### src/rtl/alsu_gen_pkg.sv
// ============================================================================
// Module   : alsu_gen_pkg
// Purpose  : Opcode encoding and invalid-operation decode shared by alsu_gen.
// Revision : 1.0
// ============================================================================
`default_nettype none

package alsu_gen_pkg;

    typedef enum logic [2:0] {
        OR     = 3'd0,
        XOR    = 3'd1,
        ADD    = 3'd2,
        MULT   = 3'd3,
        SHIFT  = 3'd4,
        ROTATE = 3'd5,
        INV6   = 3'd6,
        INV7   = 3'd7
    } opcode_e;

    // Reduction requests are only meaningful for the bitwise opcodes.
    function automatic logic is_invalid(opcode_e op, logic red_a, logic red_b);
        return (op == INV6) || (op == INV7) ||
               ((red_a || red_b) && !(op == OR || op == XOR));
    endfunction

endpackage

`default_nettype wire

### src/rtl/alsu_gen_if.sv
// ============================================================================
// Module   : alsu_gen_if
// Purpose  : Operand/control inputs and result outputs of alsu_gen.
// Revision : 1.0
// ============================================================================
`default_nettype none

interface alsu_gen_if #(
    parameter int WIDTH = 3,
    parameter int ERR_W = 8
);
    localparam int OUT_W = 2 * WIDTH;
    localparam int SH_W  = $clog2(OUT_W);

    logic             in_valid;
    logic [WIDTH-1:0] A;
    logic [WIDTH-1:0] B;
    logic [2:0]       opcode;
    logic             red_op_A;
    logic             red_op_B;
    logic             bypass_A;
    logic             bypass_B;
    logic             direction;
    logic             serial_in;
    logic [SH_W-1:0]  shamt;
    logic             cin;
    logic [OUT_W-1:0] out;
    logic             out_valid;
    logic [OUT_W-1:0] leds;
    logic [ERR_W-1:0] err_cnt;

    modport master (
        output in_valid, A, B, opcode, red_op_A, red_op_B, bypass_A, bypass_B,
               direction, serial_in, shamt, cin,
        input  out, out_valid, leds, err_cnt
    );

    modport slave (
        input  in_valid, A, B, opcode, red_op_A, red_op_B, bypass_A, bypass_B,
               direction, serial_in, shamt, cin,
        output out, out_valid, leds, err_cnt
    );

endinterface

`default_nettype wire

### src/rtl/alsu_gen_datapath.sv
// ============================================================================
// Module   : alsu_gen_datapath
// Purpose  : Stage-2 next-result logic. ALSU_GEN_FULL_ADDER_EN adds cin to ADD.
// Revision : 1.0
// ============================================================================
`default_nettype none

module alsu_gen_datapath
    import alsu_gen_pkg::*;
#(
    parameter  int WIDTH      = 3,
    parameter  int PRIORITY_A = 1,
    localparam int OUT_W      = 2 * WIDTH,
    localparam int SH_W       = $clog2(OUT_W)
) (
    input  wire logic [WIDTH-1:0] a_i,
    input  wire logic [WIDTH-1:0] b_i,
    input  wire logic [2:0]       opcode_i,
    input  wire logic             red_a_i,
    input  wire logic             red_b_i,
    input  wire logic             bypass_a_i,
    input  wire logic             bypass_b_i,
    input  wire logic             direction_i,
    input  wire logic             serial_in_i,
    input  wire logic [SH_W-1:0]  shamt_i,
    input  wire logic             cin_i,
    input  wire logic [OUT_W-1:0] out_q_i,
    output logic      [OUT_W-1:0] out_d_o,
    output logic                  invalid_o
);

    opcode_e            w_op;
    logic [OUT_W-1:0]   w_a_sx, w_b_sx, w_sum, w_prod, w_fill, w_shift, w_rot;
    logic [WIDTH-1:0]   w_byp_sel, w_red_sel;
    logic [SH_W-1:0]    w_rot_amt;
    logic [2*OUT_W-1:0] w_rot_l, w_rot_r;

    assign w_op   = opcode_e'(opcode_i);
    assign w_a_sx = {{(OUT_W-WIDTH){a_i[WIDTH-1]}}, a_i};
    assign w_b_sx = {{(OUT_W-WIDTH){b_i[WIDTH-1]}}, b_i};

    assign w_byp_sel = (bypass_a_i && (!bypass_b_i || PRIORITY_A != 0)) ? a_i : b_i;
    assign w_red_sel = (red_a_i && (!red_b_i || PRIORITY_A != 0)) ? a_i : b_i;

`ifdef ALSU_GEN_FULL_ADDER_EN
    assign w_sum = w_a_sx + w_b_sx + {{(OUT_W-1){1'b0}}, cin_i};
`else
    logic w_unused_cin;
    assign w_unused_cin = cin_i;
    assign w_sum        = w_a_sx + w_b_sx;
`endif

    assign w_prod = w_a_sx * w_b_sx;

    // Over-range amounts shift everything out and the mask becomes all ones,
    // so shamt >= OUT_W naturally yields a register full of serial_in.
    assign w_fill  = {OUT_W{serial_in_i}};
    assign w_shift = direction_i
                   ? ((out_q_i << shamt_i) | (w_fill & ~({OUT_W{1'b1}} << shamt_i)))
                   : ((out_q_i >> shamt_i) | (w_fill & ~({OUT_W{1'b1}} >> shamt_i)));

    assign w_rot_amt = SH_W'(32'(shamt_i) % OUT_W);
    assign w_rot_l   = {out_q_i, out_q_i} << w_rot_amt;
    assign w_rot_r   = {out_q_i, out_q_i} >> w_rot_amt;
    assign w_rot     = direction_i ? w_rot_l[2*OUT_W-1:OUT_W] : w_rot_r[OUT_W-1:0];

    always_comb begin
        invalid_o = is_invalid(w_op, red_a_i, red_b_i);
        out_d_o   = out_q_i;
        if (invalid_o) begin
            out_d_o = '0;
        end else if (bypass_a_i || bypass_b_i) begin
            out_d_o = {{(OUT_W-WIDTH){1'b0}}, w_byp_sel};
        end else begin
            case (w_op)
                OR:      out_d_o = (red_a_i || red_b_i)
                                 ? {{(OUT_W-1){1'b0}}, |w_red_sel}
                                 : {{(OUT_W-WIDTH){1'b0}}, a_i | b_i};
                XOR:     out_d_o = (red_a_i || red_b_i)
                                 ? {{(OUT_W-1){1'b0}}, ^w_red_sel}
                                 : {{(OUT_W-WIDTH){1'b0}}, a_i ^ b_i};
                ADD:     out_d_o = w_sum;
                MULT:    out_d_o = w_prod;
                SHIFT:   out_d_o = w_shift;
                ROTATE:  out_d_o = w_rot;
                default: out_d_o = '0;
            endcase
        end
    end

endmodule

`default_nettype wire

### src/rtl/alsu_gen.sv
// ============================================================================
// Module   : alsu_gen
// Purpose  : Two-stage pipelined ALSU; ALSU_GEN_FULL_ADDER_EN enables ADD carry-in.
// Revision : 1.0
// ============================================================================
`default_nettype none

module alsu_gen
    import alsu_gen_pkg::*;
#(
    parameter int WIDTH      = 3,
    parameter int ERR_W      = 8,
    parameter int PRIORITY_A = 1
) (
    input  wire logic   clk,
    input  wire logic   rst_n,
    alsu_gen_if.slave   bus
);

    localparam int OUT_W = 2 * WIDTH;
    localparam int SH_W  = $clog2(OUT_W);

    logic             s1_valid_q;
    logic [WIDTH-1:0] a_q, b_q;
    logic [2:0]       opcode_q;
    logic             red_a_q, red_b_q, byp_a_q, byp_b_q;
    logic             dir_q, si_q, cin_q;
    logic [SH_W-1:0]  shamt_q;

    logic [OUT_W-1:0] out_q, leds_q, out_d;
    logic             out_valid_q, w_invalid;
    logic [ERR_W-1:0] err_cnt_q;

    always_ff @(posedge clk or negedge rst_n) begin
        if (!rst_n) begin
            s1_valid_q <= 1'b0;
            a_q        <= '0;
            b_q        <= '0;
            opcode_q   <= '0;
            red_a_q    <= 1'b0;
            red_b_q    <= 1'b0;
            byp_a_q    <= 1'b0;
            byp_b_q    <= 1'b0;
            dir_q      <= 1'b0;
            si_q       <= 1'b0;
            shamt_q    <= '0;
            cin_q      <= 1'b0;
        end else begin
            s1_valid_q <= bus.in_valid;
            a_q        <= bus.A;
            b_q        <= bus.B;
            opcode_q   <= bus.opcode;
            red_a_q    <= bus.red_op_A;
            red_b_q    <= bus.red_op_B;
            byp_a_q    <= bus.bypass_A;
            byp_b_q    <= bus.bypass_B;
            dir_q      <= bus.direction;
            si_q       <= bus.serial_in;
            shamt_q    <= bus.shamt;
            cin_q      <= bus.cin;
        end
    end

    alsu_gen_datapath #(
        .WIDTH      (WIDTH),
        .PRIORITY_A (PRIORITY_A)
    ) u_datapath (
        .a_i         (a_q),
        .b_i         (b_q),
        .opcode_i    (opcode_q),
        .red_a_i     (red_a_q),
        .red_b_i     (red_b_q),
        .bypass_a_i  (byp_a_q),
        .bypass_b_i  (byp_b_q),
        .direction_i (dir_q),
        .serial_in_i (si_q),
        .shamt_i     (shamt_q),
        .cin_i       (cin_q),
        .out_q_i     (out_q),
        .out_d_o     (out_d),
        .invalid_o   (w_invalid)
    );

    // Bubbles hold the result state; only out_valid reflects them.
    always_ff @(posedge clk or negedge rst_n) begin
        if (!rst_n) begin
            out_q       <= '0;
            out_valid_q <= 1'b0;
            leds_q      <= '0;
            err_cnt_q   <= '0;
        end else begin
            out_valid_q <= s1_valid_q;
            if (s1_valid_q) begin
                out_q <= out_d;
                if (w_invalid) begin
                    leds_q <= ~leds_q;
                    if (err_cnt_q != {ERR_W{1'b1}})
                        err_cnt_q <= err_cnt_q + 1'b1;
                end else begin
                    leds_q <= '0;
                end
            end
        end
    end

    assign bus.out       = out_q;
    assign bus.out_valid = out_valid_q;
    assign bus.leds      = leds_q;
    assign bus.err_cnt   = err_cnt_q;

endmodule

`default_nettype wire

### src/flat_wrapper.sv
// flat-port wrapper written by rule: the top's interface ports become plain ports
module alsu_gen_flat import alsu_gen_pkg::*;
#(
    parameter int WIDTH      = 3,
    parameter int ERR_W      = 8,
    parameter int PRIORITY_A = 1
)
  (clk, rst_n, bus_in_valid, bus_A, bus_B, bus_opcode, bus_red_op_A, bus_red_op_B, bus_bypass_A, bus_bypass_B, bus_direction, bus_serial_in, bus_shamt, bus_cin, bus_out, bus_out_valid, bus_leds, bus_err_cnt);
  alsu_gen_if #(.WIDTH(WIDTH), .ERR_W(ERR_W)) bus_i ();
  input  wire logic clk;
  input  wire logic rst_n;
  input wire logic [$bits(bus_i.in_valid)-1:0] bus_in_valid;
  input wire logic [$bits(bus_i.A)-1:0] bus_A;
  input wire logic [$bits(bus_i.B)-1:0] bus_B;
  input wire logic [$bits(bus_i.opcode)-1:0] bus_opcode;
  input wire logic [$bits(bus_i.red_op_A)-1:0] bus_red_op_A;
  input wire logic [$bits(bus_i.red_op_B)-1:0] bus_red_op_B;
  input wire logic [$bits(bus_i.bypass_A)-1:0] bus_bypass_A;
  input wire logic [$bits(bus_i.bypass_B)-1:0] bus_bypass_B;
  input wire logic [$bits(bus_i.direction)-1:0] bus_direction;
  input wire logic [$bits(bus_i.serial_in)-1:0] bus_serial_in;
  input wire logic [$bits(bus_i.shamt)-1:0] bus_shamt;
  input wire logic [$bits(bus_i.cin)-1:0] bus_cin;
  output wire logic [$bits(bus_i.out)-1:0] bus_out;
  output wire logic [$bits(bus_i.out_valid)-1:0] bus_out_valid;
  output wire logic [$bits(bus_i.leds)-1:0] bus_leds;
  output wire logic [$bits(bus_i.err_cnt)-1:0] bus_err_cnt;
  assign bus_i.in_valid = bus_in_valid;
  assign bus_i.A = bus_A;
  assign bus_i.B = bus_B;
  assign bus_i.opcode = bus_opcode;
  assign bus_i.red_op_A = bus_red_op_A;
  assign bus_i.red_op_B = bus_red_op_B;
  assign bus_i.bypass_A = bus_bypass_A;
  assign bus_i.bypass_B = bus_bypass_B;
  assign bus_i.direction = bus_direction;
  assign bus_i.serial_in = bus_serial_in;
  assign bus_i.shamt = bus_shamt;
  assign bus_i.cin = bus_cin;
  assign bus_out = bus_i.out;
  assign bus_out_valid = bus_i.out_valid;
  assign bus_leds = bus_i.leds;
  assign bus_err_cnt = bus_i.err_cnt;
  alsu_gen #(.WIDTH(WIDTH), .ERR_W(ERR_W), .PRIORITY_A(PRIORITY_A)) u_core (.clk(clk), .rst_n(rst_n), .bus(bus_i));
endmodule
### config.mk
export PLATFORM = asap7
export DESIGN_NAME = alsu_gen_flat
export DESIGN_NICKNAME = d
export VERILOG_FILES = /design/src/rtl/alsu_gen_pkg.sv /design/src/rtl/alsu_gen_if.sv /design/src/rtl/alsu_gen_datapath.sv /design/src/rtl/alsu_gen.sv /design/src/flat_wrapper.sv
export SDC_FILE = /design/constraint.sdc
export NUM_CORES = 1
export LEC_CHECK = 0
export CORE_MARGIN = 2
export CORE_UTILIZATION = 58
export CORNER = WC
export CTS_CLUSTER_SIZE = 20
export DETAILED_ROUTE_END_ITERATION = 10
export DONT_BUFFER_PORTS = 1
export PLACE_DENSITY = 0.77
export SLEW_MARGIN = 25
export SYNTH_ARGS = -nofsm -noshare
export SYNTH_HDL_FRONTEND = slang
export SYNTH_HIERARCHICAL = 1
export SYNTH_MINIMUM_KEEP_SIZE = 0
export SYNTH_SLANG_ARGS = --single-unit
### constraint.sdc
# times in ps, capacitances in fF
create_clock -name clk -period 570 [get_ports clk]
set_input_delay 85.5 -clock clk [delete_from_list [all_inputs] [get_ports clk]]
set_output_delay 85.5 -clock clk [all_outputs]
set_load 0.5 [all_outputs]
* Word-level counts from Yosys, hierarchy flattened
Cells that the tools add are included.
** Word-level totals
- Bits in registers :: 40
- Output and inout port bits :: 21
- Logic and storage cells :: 63
** Operators by class
- Add/subtract/negate cells :: 2
- Multipliers :: 1
- Div/mod/pow operators :: 1
- Equality and inequality tests :: 8
- Shift operators :: 6
- Muxes and demuxes :: 10
- Bitwise logic cells :: 9
- Reduce and logical (&&, ||, !) cells :: 11
** Operators by type and width (count)
- 6-bit one-hot mux with 6 select lines :: 1
- 3-bit by 3-bit modulo with 32-bit output (second input constant) :: 1
- 6-bit two-way mux :: 5
- 6-bit inverter :: 3
- 6-bit bitwise AND :: 2
- 3-bit equality test (second input constant) :: 4
- 3-bit two-way mux :: 4
- 6-bit bitwise OR :: 2
- 12-bit by 3-bit << shifter with 12-bit output :: 1
- 12-bit by 3-bit right shift with 6-bit output :: 1
- 8-bit by 1-bit adder with 8-bit output (second input constant) :: 1
- 8-bit != test (second input constant) :: 1
- 3-bit by 2-bit equality test with 1-bit output (second input constant) :: 2
- 3-bit by 3-bit multiplier with 6-bit output :: 1
- 6-bit by 3-bit << shifter with 6-bit output :: 1
- 6-bit by 3-bit << shifter with 6-bit output (first input constant) :: 1
- 6-bit by 3-bit right shift with 6-bit output :: 1
- 6-bit by 3-bit right shift with 6-bit output (first input constant) :: 1
- 1-bit logical OR :: 5
- 3-bit by 3-bit adder with 4-bit output :: 1
- 3-bit by 1-bit equality test with 1-bit output (second input constant) :: 1
- 3-bit zero test :: 1
- 3-bit bitwise OR :: 1
- 3-bit AND reduction :: 1
- other kinds (5) :: 5

* Longest topological paths before layout
- Word-level depth :: 8
- Depth in mapped cells :: 12

* By module
Netlist, hierarchy kept.
** By module, submodules not included
- alsu_gen_datapath :: instances 1, cells each 254, area an instance 26.259 µm²
- alsu_gen :: instances 1, cells each 138, area an instance 22.424 µm²

* Least setup slack after synthesis
No wires, ideal clock.
- Kind :: reg-to-reg
- Start :: register u_core.b_q[0]
- End :: register u_core.out_q[2], in the netlist u_core/bus.out[2]
- Arrival :: 569.6 ps
- Data required time :: 535.3 ps
- Setup slack :: -34.3 ps
- Stages on the path, launching flop included :: 13
- Buffers on the path :: 1
- Cell sequence :: DFFASRHQNx1 > INVx1 > BUFx2 > AND2x2 > INVx1 > FAx1 > FAx1 > AND2x2 > AO21x1 > OAI22x1 > OR2x2 > AO221x1 > AO21x1
** On the way
- Longest elaborated chain between the ends :: 4
** Ends and longest elaborated chain
- from (decl) :: RTL line alsu_gen.sv:24 : logic [WIDTH-1:0] a_q, b_q;
- from (signal assigned) :: RTL line alsu_gen.sv:51 : b_q <= bus.B;
- 3-bit by 3-bit multiplier with 6-bit output / 3-bit by 3-bit adder with 4-bit output (equally long branches) :: RTL line alsu_gen_datapath.sv:53, alsu_gen_datapath.sv:50
- 6-bit one-hot mux with 6 select lines * :: RTL line alsu_gen_datapath.sv:75 : case (w_op)
- 6-bit two-way mux * :: RTL line alsu_gen_datapath.sv:72 : end else if (bypass_a_i || bypass_b_i) begin
- 6-bit two-way mux * :: RTL line alsu_gen_datapath.sv:70 : if (invalid_o) begin
- via u_core.out_d[2] :: RTL line alsu_gen.sv:30 : logic [OUT_W-1:0] out_q, leds_q, out_d;
- to (signal assigned) :: RTL line alsu_gen.sv:94 : out_q <= out_d;
- to (decl) :: RTL line alsu_gen.sv:30
Mark *: on every way through the listed nets, which the timed path passes. The rest lies on a longest branch.
A chain may end at the register's enable or synchronous reset.

* Final worst setup path
- Start :: register u_core.a_q[2]
- End :: register u_core.out_q[2], in the netlist u_core/bus.out[2]
** On the way
- Longest elaborated chain between the ends :: 5
** Ends and longest elaborated chain
- from (decl) :: RTL line alsu_gen.sv:24
- from (signal assigned) :: RTL line alsu_gen.sv:50 : a_q <= bus.A;
- branches (longest 3 deep; another with 3-bit by 3-bit multiplier with 6-bit output)
- 6-bit two-way mux * :: RTL line alsu_gen_datapath.sv:72
- 6-bit two-way mux * :: RTL line alsu_gen_datapath.sv:70
- via u_core.out_d[2] :: RTL line alsu_gen.sv:30
Mark *: on every way through the listed nets, which the timed path passes.

==> reports/qor.tcl <==
set qor(outcome) {complete, but fails checks}
set qor(violations) {negative setup slack}
set qor(delay_contributed_by_the_slowest_stage_of_the_critical_path_ps) 107
set qor(clkTransAtPathRegs_ps) 56
set qor(first_pass_grt_wire_length_um) 1730
set qor(iteration_count_of_the_initial_detailed_routing_pass) 4
set qor(cpMaxStageDelayCell) {DFFASRHQNx1_ASAP7_75t_R}
set qor(r2r_start) {u_core/a_q[2]}
set qor(cp-startpoint) {u_core/a_q[2]}
set qor(hold_path.class) {primary input to asynchronous set/reset pin}
set qor(avgSynthCellArea_um2) 0.124
set qor(finalNonFillerCells) 537
set qor(final_core_util_pct) 68.4
set qor(cts_tree) {done}
set qor(io_buffer_count) 0
set qor(report.final.setup_viol) 1
set qor(drv.max_cap_violation_count) 0
set qor(number_of_cts_inserted_buffers) 5
set qor(grt_util_all_layers_pct) 7.29
set qor(timing.final.ws_setup_ps) -11.7
set qor(drt.antenna.violating_nets) 0
set qor(crit_type) {register to register}
set qor(cts_root_buffer) {BUFx2_ASAP7_75t_R}
set qor(vias_per_cell) 7.36
set qor(grt_max_degree) 41
set qor(multi_input_comb_area_um2) 27.8
set qor(power_leakage_nw) 513
set qor(post-route-period-util_pct) 102
set qor(yosys_warnings) 34
set qor(reg2reg_slack_ps) -12
set qor(place_area_um2) 51.2
set qor(dp_wirelength_um) 793
set qor(place_inst) 489
set qor(critPathTopFamily) {adder cells}
set qor(timing.critical_path.arrival_ps) 641
set qor(postSynthCellCount) 390
set qor(cts_num_sinks) 40
set qor(ports_placed_on_the_boundary) 43
set qor(wl_m2_um) 347
set qor(critical_path_buf_inv_count) 2
set qor(cts_setup_buffers) 0
set qor(period_minus_slack_ps) 582
set qor(antenna_cells) 0
set qor(sequential_cell_area_um2) 15.2
set qor(fin_worst_skew_ps) 8.48
set qor(drt_iter0_drc) 164
set qor(grt_setup_unrepaired) {true}
set qor(avgRoutedWirePerCell_um) 1.97
set qor(report.final.slew_viol_count) 0
set qor(core_region_area_um2) 80.4
set qor(synthToLayoutAreaGrowth_pct) 13.9
set qor(chipHeight_um) 13.1
set qor(dr_total_vias) 3951
set qor(power.density_nw_per_um2) 3310
set qor(final_setup_tns_ps) -11.7
set qor(post_synth_instance_area_um2) 48.3
set qor(floorplan_die_area_um2) 172
set qor(crit_chain) {INVx2, AND2x4, INVx3, FAx1, FAx1, AND2x2, AO21x1, OAI22x1, OR2x2, AO221x1, AO21x1}
set qor(power.ir.vdd_worst_uv) 1270
set qor(clock.fmax_mhz) 1720
set qor(worst-endpoint-required_ps) 630
set qor(wl_m3_um) 529
set qor(effective_utilization_at_floorplan_pct) 60.1
set qor(remaining_drc_errors) 0
set qor(clock_tree.buffer_depth) 2
set qor(die_x_um) 13.1
set qor(routed-wl-m4_um) 147
set qor(fp-row-count) 33
set qor(layout_cell_share_with_drive_strength_beyond_1_pct) 34.0
set qor(gp_congestion) 0.614
set qor(finalNetCount) 497
set qor(worst_setup_path_end_kind) {register}
set qor(timing_worst_slew_pin_value_ps) 153
set qor(globalRouteOverflowTotal) 0
set qor(worstPathMaxFanout) 4
set qor(fillcell_total) 406
set qor(first_global_vias) 3557
set qor(postRouteWirelength_um) 1060
set qor(htree_num_levels) 2
set qor(hold_viol) 0
set qor(headroom_to_the_max_slew_limit_pct) 52.2
set qor(fin_area_um2) 55.0
set qor(worst_setup_path_start_kind) {register}
set qor(clk_latency_ps) 78
worst paths after layout:
path | cells past startpoint | to
max | 11 | u_core/bus.out[2]
min | 2 | u_core/s1_valid_q
max reg2reg | 11 | u_core/bus.out[2]
min reg2reg | 1 | u_core/bus.err_cnt[6]
max in group asynchronous | 2 | u_core/shamt_q[1]
min in group clk | 2 | u_core/a_q[0]
per-stage QoR:
stage,worst slack [ps],power (mW),hold slack (ps)
after global placement,-6.34,0.139,58.8
after floorplan,-1.75,0.134,57.3
after CTS,-12.0,0.181,20.7
after detailed placement,-14.7,0.140,58.5
final,-11.7,0.182,19.8
after global routing,-34.5,0.188,16.4
worst register-to-register path, stage by stage (launching register included):
cell and delay [ps]:
DFFASRHQNx1_ASAP7_75t_R 107, INVx2_ASAP7_75t_R 27, AND2x4_ASAP7_75t_R 36, INVx3_ASAP7_75t_R 12
FAx1_ASAP7_75t_R 93, FAx1_ASAP7_75t_R 90, AND2x2_ASAP7_75t_R 40, AO21x1_ASAP7_75t_R 37
OAI22x1_ASAP7_75t_R 21, OR2x2_ASAP7_75t_R 33, AO221x1_ASAP7_75t_R 37, AO21x1_ASAP7_75t_R 30
placed cells by master, fill, tap and decap left out, drive strengths merged, types with 6 or more instances in the layout:
| cell | instances |
|---|---|
| BUF | 64 |
| OR2 | 7 |
| NAND2 | 18 |
| INV | 73 |
| OA21 | 23 |
| NOR2 | 12 |
| OA211 | 23 |
| AO21 | 38 |
| OR4 | 6 |
| AND3 | 18 |
| AOI211 | 8 |
| OR3 | 14 |
| DFFASRHQN | 40 |
| AOI21 | 10 |
| TIEHI | 40 |
| AO221 | 11 |
| AND2 | 24 |
state kept, by name, indices dropped and copies added, names as in the netlist, 3 cells and up:
name / flops
u_core/opcode_q: 3
u_core/shamt_q: 3
u_core/a_q: 3
u_core/bus.err_cnt: 8
u_core/b_q: 3
u_core/bus.out: 6
u_core/bus.leds: 6
report_power, final:
group	internal [mW]	switching (mW)	total [mW]	leakage, nW
clock	0.0169	0.0205	0.0374	12.4
sequential	0.0636	0.00915	0.0729	94.3
combinational	0.0352	0.0360	0.0715	406
total	0.116	0.0657	0.182	513
per-layer routing:
| layer | up-vias | global-route usage, % | part of all wire, % |
|---|---|---|---|
| M1 | 1452 | - | - |
| M2 | 2108 | 15.9 | 33 |
| M3 | 345 | 15.0 | 50 |
| M4 | 46 | 2.74 | 14 |
| M5 | 0 | 1.68 | 3.3 |
| M6 | 0 | 0 | 0 |
| M7 | - | 0 | 0 |
repair_timing:
item | 4_1_cts | 5_1_grt
pin swaps | 1 | 0
hold endpoints to repair | 59 | 0
setup endpoints to repair | 1 | 1
hold buffers | 40 | 0
cell type report:
| cell class | instances | area share, % |
|---|---|---|
| clock buffer | 7 | 1.30 |
| clock inverter | 1 | 0.133 |
| inverter | 72 | 5.83 |
| multi-input combinational | 254 | 50.6 |
| sequential | 40 | 27.6 |
| tap | 66 | 3.50 |
| tie | 40 | 3.18 |
| timing repair buffer | 57 | 7.88 |
No activity file was read; power rests on OpenSTA's default activity.
